`src/rtl/cpu_pkg.sv`:
```
// Shared types and constants for the LEGv8 pipeline: opcodes, the ID/EX record, and update-source selector.
// Latency: none; this package holds only types, constants and pure functions.
// Backpressure: none; nothing here carries state.
package cpu_pkg;

    // Width of the data fields held in the ID/EX record.
    localparam int XLEN = 64;

    // Full 11-bit opcodes, taken from instruction[31:21].
    localparam logic [10:0] OP_LDUR = 11'b11111000010;
    localparam logic [10:0] OP_STUR = 11'b11111000000;
    localparam logic [10:0] OP_ADDS = 11'b10101011000;
    localparam logic [10:0] OP_SUBS = 11'b11101011000;

    // Short-format opcodes are matched on a prefix of instruction[31:21].
    localparam logic [9:0] OP_ADDI_PFX  = 10'b1001000100;
    localparam logic [7:0] OP_CBZ_PFX   = 8'b10110100;
    localparam logic [7:0] OP_BCOND_PFX = 8'b01010100;
    localparam logic [5:0] OP_BL_PFX    = 6'b100101;

    // X31 as a destination discards the result, so it never carries a dependence.
    localparam logic [4:0] XZR = 5'd31;

    // Everything the execute stage needs from decode, captured in one register.
    typedef struct packed {
        logic            valid;
        logic [10:0]     opcode;
        logic            alu_on;
        logic            mem_read;
        logic            mem_write;
        logic            reg_write;
        logic            set_flags;
        logic [4:0]      rn;
        logic [4:0]      rm;
        logic [4:0]      rd;
        logic [XLEN-1:0] a;
        logic [XLEN-1:0] b;
        logic [XLEN-1:0] imm;
    } id_ex_t;

    // Source of the next ID/EX contents, highest priority first.
    typedef enum logic [2:0] {
        UPD_FLUSH,    // branch kill: bubble
        UPD_HOLD,     // data memory busy: keep current contents
        UPD_HAZARD,   // load-use: bubble, counted
        UPD_CAPTURE,  // normal advance of a valid ID instruction
        UPD_IDLE      // ID empty: bubble, not counted
    } upd_sel_e;

    // A bubble is the all-zero record: invalid, no controls, ALU off.
    function automatic id_ex_t bubble();
        bubble = '0;
    endfunction

    // True for the one opcode whose result is only available after memory.
    function automatic logic is_load(input logic [10:0] opcode);
        is_load = (opcode == OP_LDUR);
    endfunction

endpackage

```
`src/rtl/id_ex_stage_hazard_detect.sv`:
```
// Load-use hazard detector: EX holds a load whose destination ID is about to read.
// Latency: purely combinational, same cycle.
// Backpressure: none; the stage above decides how flush and mem_busy override it.
module hazard_detect
    import cpu_pkg::*;
(
    input  logic       ex_valid_i,
    input  logic       ex_mem_read_i,
    input  logic       ex_reg_write_i,
    input  logic [4:0] ex_rd_i,
    input  logic       id_valid_i,
    input  logic [4:0] id_rn_i,
    input  logic [4:0] id_rm_i,
    input  logic       id_rn_used_i,
    input  logic       id_rm_used_i,
    output logic       haz_o
);

    logic ex_load_writes;
    logic rn_dep;
    logic rm_dep;

    // A load in EX only blocks ID when it really writes a register other than XZR.
    always_comb begin
        ex_load_writes = ex_valid_i & ex_mem_read_i & ex_reg_write_i & (ex_rd_i != XZR);
        rn_dep         = id_rn_used_i & (id_rn_i == ex_rd_i);
        rm_dep         = id_rm_used_i & (id_rm_i == ex_rd_i);
        haz_o          = ex_load_writes & id_valid_i & (rn_dep | rm_dep);
    end

endmodule

```
`src/rtl/id_ex_stage.sv`:
```
// ID/EX pipeline register with load-use bubble insertion, branch flush and memory-wait freeze.
// Latency: one cycle from ID capture to ex_* outputs; a load-use hazard costs one extra bubble cycle.
// Backpressure: mem_busy freezes ex_*; stall asks PC and IF/ID to hold only while a load-use bubble goes in.
module id_ex_stage
    import cpu_pkg::*;
#(
    parameter int DATA_W = XLEN,
    parameter int CNT_W  = 16
) (
    input  logic              clk,
    input  logic              rst_n,

    input  logic              id_valid,
    input  logic [10:0]       id_opcode,
    input  logic              id_alu_on,
    input  logic              id_mem_read,
    input  logic              id_mem_write,
    input  logic              id_reg_write,
    input  logic              id_set_flags,
    input  logic [4:0]        id_rn,
    input  logic [4:0]        id_rm,
    input  logic [4:0]        id_rd,
    input  logic              id_rn_used,
    input  logic              id_rm_used,
    input  logic [DATA_W-1:0] id_a,
    input  logic [DATA_W-1:0] id_b,
    input  logic [DATA_W-1:0] id_imm,

    input  logic              flush,
    input  logic              mem_busy,

    output logic              ex_valid,
    output logic              ex_alu_on,
    output logic              ex_mem_read,
    output logic              ex_mem_write,
    output logic              ex_reg_write,
    output logic              ex_set_flags,
    output logic [10:0]       ex_opcode,
    output logic [4:0]        ex_rn,
    output logic [4:0]        ex_rm,
    output logic [4:0]        ex_rd,
    output logic [DATA_W-1:0] ex_a,
    output logic [DATA_W-1:0] ex_b,
    output logic [DATA_W-1:0] ex_imm,

    output logic              stall,
    output logic [CNT_W-1:0]  bubble_cnt
);

    id_ex_t           ex_q;
    id_ex_t           ex_d;
    id_ex_t           id_rec;
    logic [CNT_W-1:0] cnt_q;
    logic [CNT_W-1:0] cnt_d;
    logic             haz;
    upd_sel_e         upd_sel;

    hazard_detect u_hazard_detect (
        .ex_valid_i     (ex_q.valid),
        .ex_mem_read_i  (ex_q.mem_read),
        .ex_reg_write_i (ex_q.reg_write),
        .ex_rd_i        (ex_q.rd),
        .id_valid_i     (id_valid),
        .id_rn_i        (id_rn),
        .id_rm_i        (id_rm),
        .id_rn_used_i   (id_rn_used),
        .id_rm_used_i   (id_rm_used),
        .haz_o          (haz)
    );

    // Pack the decoded ID fields into one record, ready to be captured.
    always_comb begin
        id_rec           = '0;
        id_rec.valid     = 1'b1;
        id_rec.opcode    = id_opcode;
        id_rec.alu_on    = id_alu_on;
        id_rec.mem_read  = id_mem_read;
        id_rec.mem_write = id_mem_write;
        id_rec.reg_write = id_reg_write;
        id_rec.set_flags = id_set_flags;
        id_rec.rn        = id_rn;
        id_rec.rm        = id_rm;
        id_rec.rd        = id_rd;
        id_rec.a         = id_a;
        id_rec.b         = id_b;
        id_rec.imm       = id_imm;
    end

    // Choose this cycle's update; flush beats the freeze, the freeze beats the hazard.
    always_comb begin
        upd_sel = UPD_IDLE;
        if (flush) begin
            upd_sel = UPD_FLUSH;
        end else if (mem_busy) begin
            upd_sel = UPD_HOLD;
        end else if (haz) begin
            upd_sel = UPD_HAZARD;
        end else if (id_valid) begin
            upd_sel = UPD_CAPTURE;
        end
    end

    // Upstream holds only for a bubble that really goes in; the freeze is signalled by mem_busy itself.
    always_comb begin
        stall = (upd_sel == UPD_HAZARD);
    end

    // Next contents of the pipeline register and the saturating load-use bubble count.
    always_comb begin
        ex_d  = ex_q;
        cnt_d = cnt_q;
        unique case (upd_sel)
            UPD_HOLD:    ex_d = ex_q;
            UPD_CAPTURE: ex_d = id_rec;
            UPD_HAZARD: begin
                ex_d = bubble();
                if (cnt_q != {CNT_W{1'b1}}) begin
                    cnt_d = cnt_q + 1'b1;
                end
            end
            default:     ex_d = bubble();
        endcase
    end

    // State registers; reset clears everything so no stall survives a reset.
    always_ff @(posedge clk or negedge rst_n) begin
        if (!rst_n) begin
            ex_q  <= bubble();
            cnt_q <= '0;
        end else begin
            ex_q  <= ex_d;
            cnt_q <= cnt_d;
        end
    end

    // Unpack the record onto the execute-stage ports.
    always_comb begin
        ex_valid     = ex_q.valid;
        ex_opcode    = ex_q.opcode;
        ex_alu_on    = ex_q.alu_on;
        ex_mem_read  = ex_q.mem_read;
        ex_mem_write = ex_q.mem_write;
        ex_reg_write = ex_q.reg_write;
        ex_set_flags = ex_q.set_flags;
        ex_rn        = ex_q.rn;
        ex_rm        = ex_q.rm;
        ex_rd        = ex_q.rd;
        ex_a         = ex_q.a;
        ex_b         = ex_q.b;
        ex_imm       = ex_q.imm;
        bubble_cnt   = cnt_q;
    end

endmodule

```
`config.mk`:
```
export PLATFORM = ihp-sg13g2
export DESIGN_NAME = id_ex_stage
export DESIGN_NICKNAME = d
export VERILOG_FILES = /design/src/rtl/cpu_pkg.sv /design/src/rtl/id_ex_stage_hazard_detect.sv /design/src/rtl/id_ex_stage.sv
export SDC_FILE = /design/constraint.sdc
export NUM_CORES = 1
export LEC_CHECK = 0
export ABC_AREA = 1
export BUFFER_PORTS_ARGS = -buffer_cell sg13g2_buf_2
export CORE_MARGIN = 20
export CORE_UTILIZATION = 53
export CTS_CLUSTER_SIZE = 7
export DETAILED_ROUTE_END_ITERATION = 7
export PLACE_DENSITY = 0.92
export SLEW_MARGIN = 0
export SYNTH_ARGS = -nofsm -noshare
export SYNTH_HDL_FRONTEND = slang
export SYNTH_SLANG_ARGS = --single-unit
export TNS_END_PERCENT = 20
```
`constraint.sdc`:
```
create_clock -name clk -period 3.34 [get_ports clk]
set_clock_uncertainty 0.2 [all_clocks]
set_input_delay 0.668 -clock clk [delete_from_list [all_inputs] [get_ports clk]]
set_output_delay 0.668 -clock clk [all_outputs]
set_load 0.1 [all_outputs]
```
Yosys cells after proc, flatten, opt, wreduce, memory -nomap -nowiden
Index checks and enable logic that the tools add are counted.
{"block": "word_totals", "latch_bits": 0, "rom_bits": 0, "in_bits": 230, "ff_bits": 240, "n_memories": 0, "ramBits": 0, "output_inout_bits": 241, "wordCells": 36}
{"block": "op_classes", "n_div": 0, "n_addsub": 1, "n_mux": 5, "n_eq_ne": 7, "multipliers": 0, "order_cmp": 0, "n_reduce_logical": 1, "shifts": 0, "bitwise_logic": 8}
{"op": "224-bit case mux with 2 select lines", "n": 1}
{"op": "16-bit by 1-bit adder with 16-bit output (second input constant)", "n": 1}
{"op": "16-bit != test (second input constant)", "n": 1}
{"op": "3-bit 2-to-1 mux", "n": 4}
{"op": "5-bit equality test", "n": 2}
{"op": "1-bit AND", "n": 7}
{"op": "3-bit by 2-bit equality test with 1-bit output (second input constant)", "n": 2}
{"op": "5-bit != test (second input constant)", "n": 1}
{"op": "3-bit by 1-bit equality test with 1-bit output (second input constant)", "n": 1}
{"op": "2-bit AND reduction", "n": 1}
{"op": "1-bit bitwise OR", "n": 1}

Logic depth before layout (Yosys ltp)
{"block": "depth", "depth_word": 10, "mapped_depth": 12, "depth_no_buf": 11}

By module
From an unflattened synthesis, not the netlist that was laid out.
{"block": "unflattened", "hier_cells": 1099, "hier_area_um2": 18305.5}
{"module": "id_ex_stage", "instances": 1, "area_each_um2": 17928.1, "cells_each": 1057}
{"module": "hazard_detect", "instances": 1, "area_each_um2": 377.4, "cells_each": 42}

Least setup slack after synthesis
OpenSTA, ideal clock, no wires.
{"block": "synth_path", "kind": "input -> output", "startpoint": "in id_rn[1]", "endpoint": "out stall", "required_ps": 2472, "stages": 9, "arrival_ps": 1483, "n_path_buf": 2, "slack_ps": 989, "path_cell_list": "inv_1 > nor2_1 > a221oi_1 > nand4_1 > nand2_1 > nand2_1 > nor2b_1 > buf_1 > buf_4"}
{"block": "synth_via", "elab_chain_cells": 8}
{"element": "start, declared", "line": "id_ex_stage.sv:20", "rtl": "input logic [4:0] id_rn,"}
{"element": "5-bit equality test", "line": "id_ex_stage_hazard_detect.sv:26", "rtl": "rn_dep = id_rn_used_i & (id_rn_i == ex_rd_i);"}
{"element": "1-bit AND", "line": "id_ex_stage_hazard_detect.sv:26"}
{"element": "1-bit bitwise OR", "line": "id_ex_stage_hazard_detect.sv:28", "rtl": "haz_o = ex_load_writes & id_valid_i & (rn_dep | rm_dep);"}
{"element": "1-bit AND", "line": "id_ex_stage_hazard_detect.sv:28"}
{"element": "3-bit 2-to-1 mux", "line": "id_ex_stage.sv:96", "rtl": "end else if (haz) begin"}
{"element": "3-bit 2-to-1 mux", "line": "id_ex_stage.sv:94", "rtl": "end else if (mem_busy) begin"}
{"element": "3-bit 2-to-1 mux", "line": "id_ex_stage.sv:92", "rtl": "if (flush) begin"}
{"element": "3-bit by 2-bit equality test with 1-bit output", "line": "id_ex_stage.sv:105", "rtl": "stall = (upd_sel == UPD_HAZARD);"}
{"element": "end, declared", "line": "id_ex_stage.sv:46", "rtl": "output logic stall,"}
Every way passes these cells.

Final worst setup path
Ends and elaborated chain as after synthesis.

==> metrics.txt <==
DRT iter0 DRCs just under 900; cells resized by post-CTS repair 0; Tcrit/Tclk final 0.807; vias per inst between 6 and 7; crit end category primary output; Fin Hold WS between 0.08 and 0.09 ns; Net Sw Frac 0.199; slew margin rel. 0.781; Seq pwr share 0.528; fraction of layout cells with a size suffix above 1 0.329; total grt overflow 0; Sum Neg Setup Slack 0 ns; ANT cells 0; FF-to-FF setup slack around 0.82 ns; row cnt 48; Req. time, crit path 2.47 ns; Int Pwr 6.16 mW; Setup Crit Path Kind primary input to primary output; fmax 371 MHz; Yosys cell types 21; Remaining DRCs 0; Post-Syn Area about 18000 µm²; worst-path fanout max 5; DRT Wirelength around 57000 µm; Core Footprint approximately 34000 µm²; largest net degree at the start of global routing 9; Root Driver buf_8; final hold vios 0; power share of the combinational group 0.095; FF-to-FF End bubble_cnt[10]; post-layout util 0.746; CTS HTree Levels 3; fillcell total around 1200; run status complete, no violations; Synth Instances approximately 1100; Final HPWL DP ~42000 µm; gr usage total 0.145; # IOs approximately 470; Psw about 1.5 mW; R2R depth 12; Synth Warn # 1; Hold Startpoint ex_b[10]; Cells on Worst Hold Path 2; clk slew on worst S/H paths roughly 0.020 ns; CTS tree built; Nets roughly 1900; Slew Viols, Final 0; RR Startpoint bubble_cnt[0]; vias in the first global route roughly 10000; Clk network pwr share 0.377; Worst-Margin Slew 0.549 ns; max-fanout violation count 0; starting density of the core 0.543; Max IR drop VDD just under 0.007 V; via count 10300; drt pass-1 iters 5; ANT nets after route 0; Synth Register Bits 240; Reg area ~12000 µm²; Setup Fix Bufs, Post-CTS 0; Worst Setup Start Kind primary input; # Taps 0; max cap viols 0; syn nets 1321; RSZ-0062 raised after global routing no; clock latency at the later pin of the worst-skew pair about 0.3 ns; area grow syn2layout 37.5%; clock tree sinks between 200 and 250; gpl congestion about 0.66; initial antenna violation count 0; syn avg cell area 16.7 µm²; sequential area share after synthesis 0.644; Num CTS Buffers 44; Hold Path End ex_b[10]; post-layout min period 2.69 ns; P per Cell Area between 300 and 400 nW/µm²; first-pass GRT wire length 82600 µm; final number of setup-violating endpoints 0; multi-input logic area ~4700 µm²; die area slightly above 50000 µm²; port bufs 470; die extent in x roughly 230 µm; hold crit path type register to register; Worst Path Arrival ~1.8 ns; hold_buf cts 0; clk buf depth 3; leakage power just under 800 nW; die height around 230 µm; drt wl/cell roughly 34 µm
==> synthesized netlist by cell type <==
cell | n | area (µm²)
nand2_1 | 242 | 1760
dfrbpq_1 | 240 | 11800
inv_1 | 240 | 1310
o21ai_1 | 228 | 2070
buf_1 | 51 | 370
nand2_2 | 23 | 250
nand3_1 | 22 | 200
nor2_1 | 9 | 65.3
nor2b_1 | 7 | 63.5
xor2_1 | 5 | 72.6
and2_1 | 4 | 36.3
a221oi_1 | 3 | 43.5
nor3_1 | 3 | 27.2
nor3_2 | 3 | 49.0
xnor2_1 | 3 | 43.5
buf_4 | 2 | 29.0
nand4_1 | 2 | 21.8
a22oi_1 | 1 | 10.8
buf_16 | 1 | 45.4
buf_8 | 1 | 23.6
nand3b_1 | 1 | 12.7
==> final cells by class <==
class / instances / area share
clock buffer: 50 / 0.0826
inverter: 240 / 0.0521
multi-input combinational: 556 / 0.188
sequential: 240 / 0.469
timing repair buffer: 597 / 0.209
==> per-stage QoR <==
step           instance area [µm²]  power (mW)  std cells  worst slack, ns
4_1_cts                      25100        7.67       1683            0.654
2_1_floorplan                18300        4.51       1091            0.989
3_3_place_gp                 23000        4.77       1633            0.721
5_1_grt                      25100        7.82       1683            0.517
6_report                     25100        7.69       1683            0.646
3_5_place_dp                 23000        4.79       1633            0.679
==> placed cells by master (no fill, tap or decap) <==
| cell type | count |
|---|---|
| a221oi_1 | 3 |
| a22oi_1 | 1 |
| and2_1 | 4 |
| buf_1 | 119 |
| buf_16 | 41 |
| buf_2 | 475 |
| buf_4 | 1 |
| buf_8 | 11 |
| dfrbpq_1 | 240 |
| inv_1 | 240 |
| nand2_1 | 242 |
| nand2_2 | 23 |
| nand3_1 | 22 |
| nand3b_1 | 1 |
| nand4_1 | 2 |
| nor2_1 | 9 |
| nor2b_1 | 7 |
| nor3_1 | 3 |
| nor3_2 | 3 |
| o21ai_1 | 228 |
| xnor2_1 | 3 |
| xor2_1 | 5 |
==> kinds of logic after synthesis <==
kind of cell	after synthesis	synth area share
buffers and inverters	295	0.0972
AO/OA/AOI/OAI	232	0.116
AND/OR/NAND/NOR	316	0.136
flip-flops	240	0.644
XOR/XNOR	8	0.00636
==> worst max-delay path by stage <==
stage	from	end	cells past startpoint
finish	id_rn[1]	stall	9
global placement	id_rn[1]	stall	9
floorplan	id_rn[1]	stall	9
global route	id_rn[1]	stall	9
detailed placement	id_rn[1]	stall	9
CTS	id_rn[1]	stall	9
==> layer usage <==
layer,wire [µm],global-route usage,vias to the layer above
Metal5,110,0.000475,-
Metal4,4450,0.0101,10
Metal3,25300,0.221,656
Metal2,27500,0.363,4884
Metal1,-,-,4705
==> critical path: stages <==
cell,delay [ns]
buf_2,0.06
inv_1,0.07
nor2_1,0.05
a221oi_1,0.10
nand4_1,0.13
nand2_1,0.07
nand2_1,0.13
nor2b_1,0.25
buf_2,0.29
==> power by group through the flow <==
stage               registers [mW]  logic [mW]  clock network, mW
floorplan                     4.41      0.0985                  0
global placement              4.08       0.696                  0
detailed placement            4.08       0.711                  0
CTS                           4.05       0.727               2.89
global route                  4.06       0.764               2.99
finish                        4.05       0.734               2.90
==> state kept, by name, summed over array words and instances (netlist names) <==
register	flops
ex_a	64
ex_b	64
ex_imm	64
bubble_cnt	16
ex_opcode	11
ex_rd	5
ex_rm	5
ex_rn	5
ex_alu_on	1
ex_mem_read	1
ex_mem_write	1
ex_reg_write	1
ex_set_flags	1
ex_valid	1
Power figures use the tool's default switching activity.
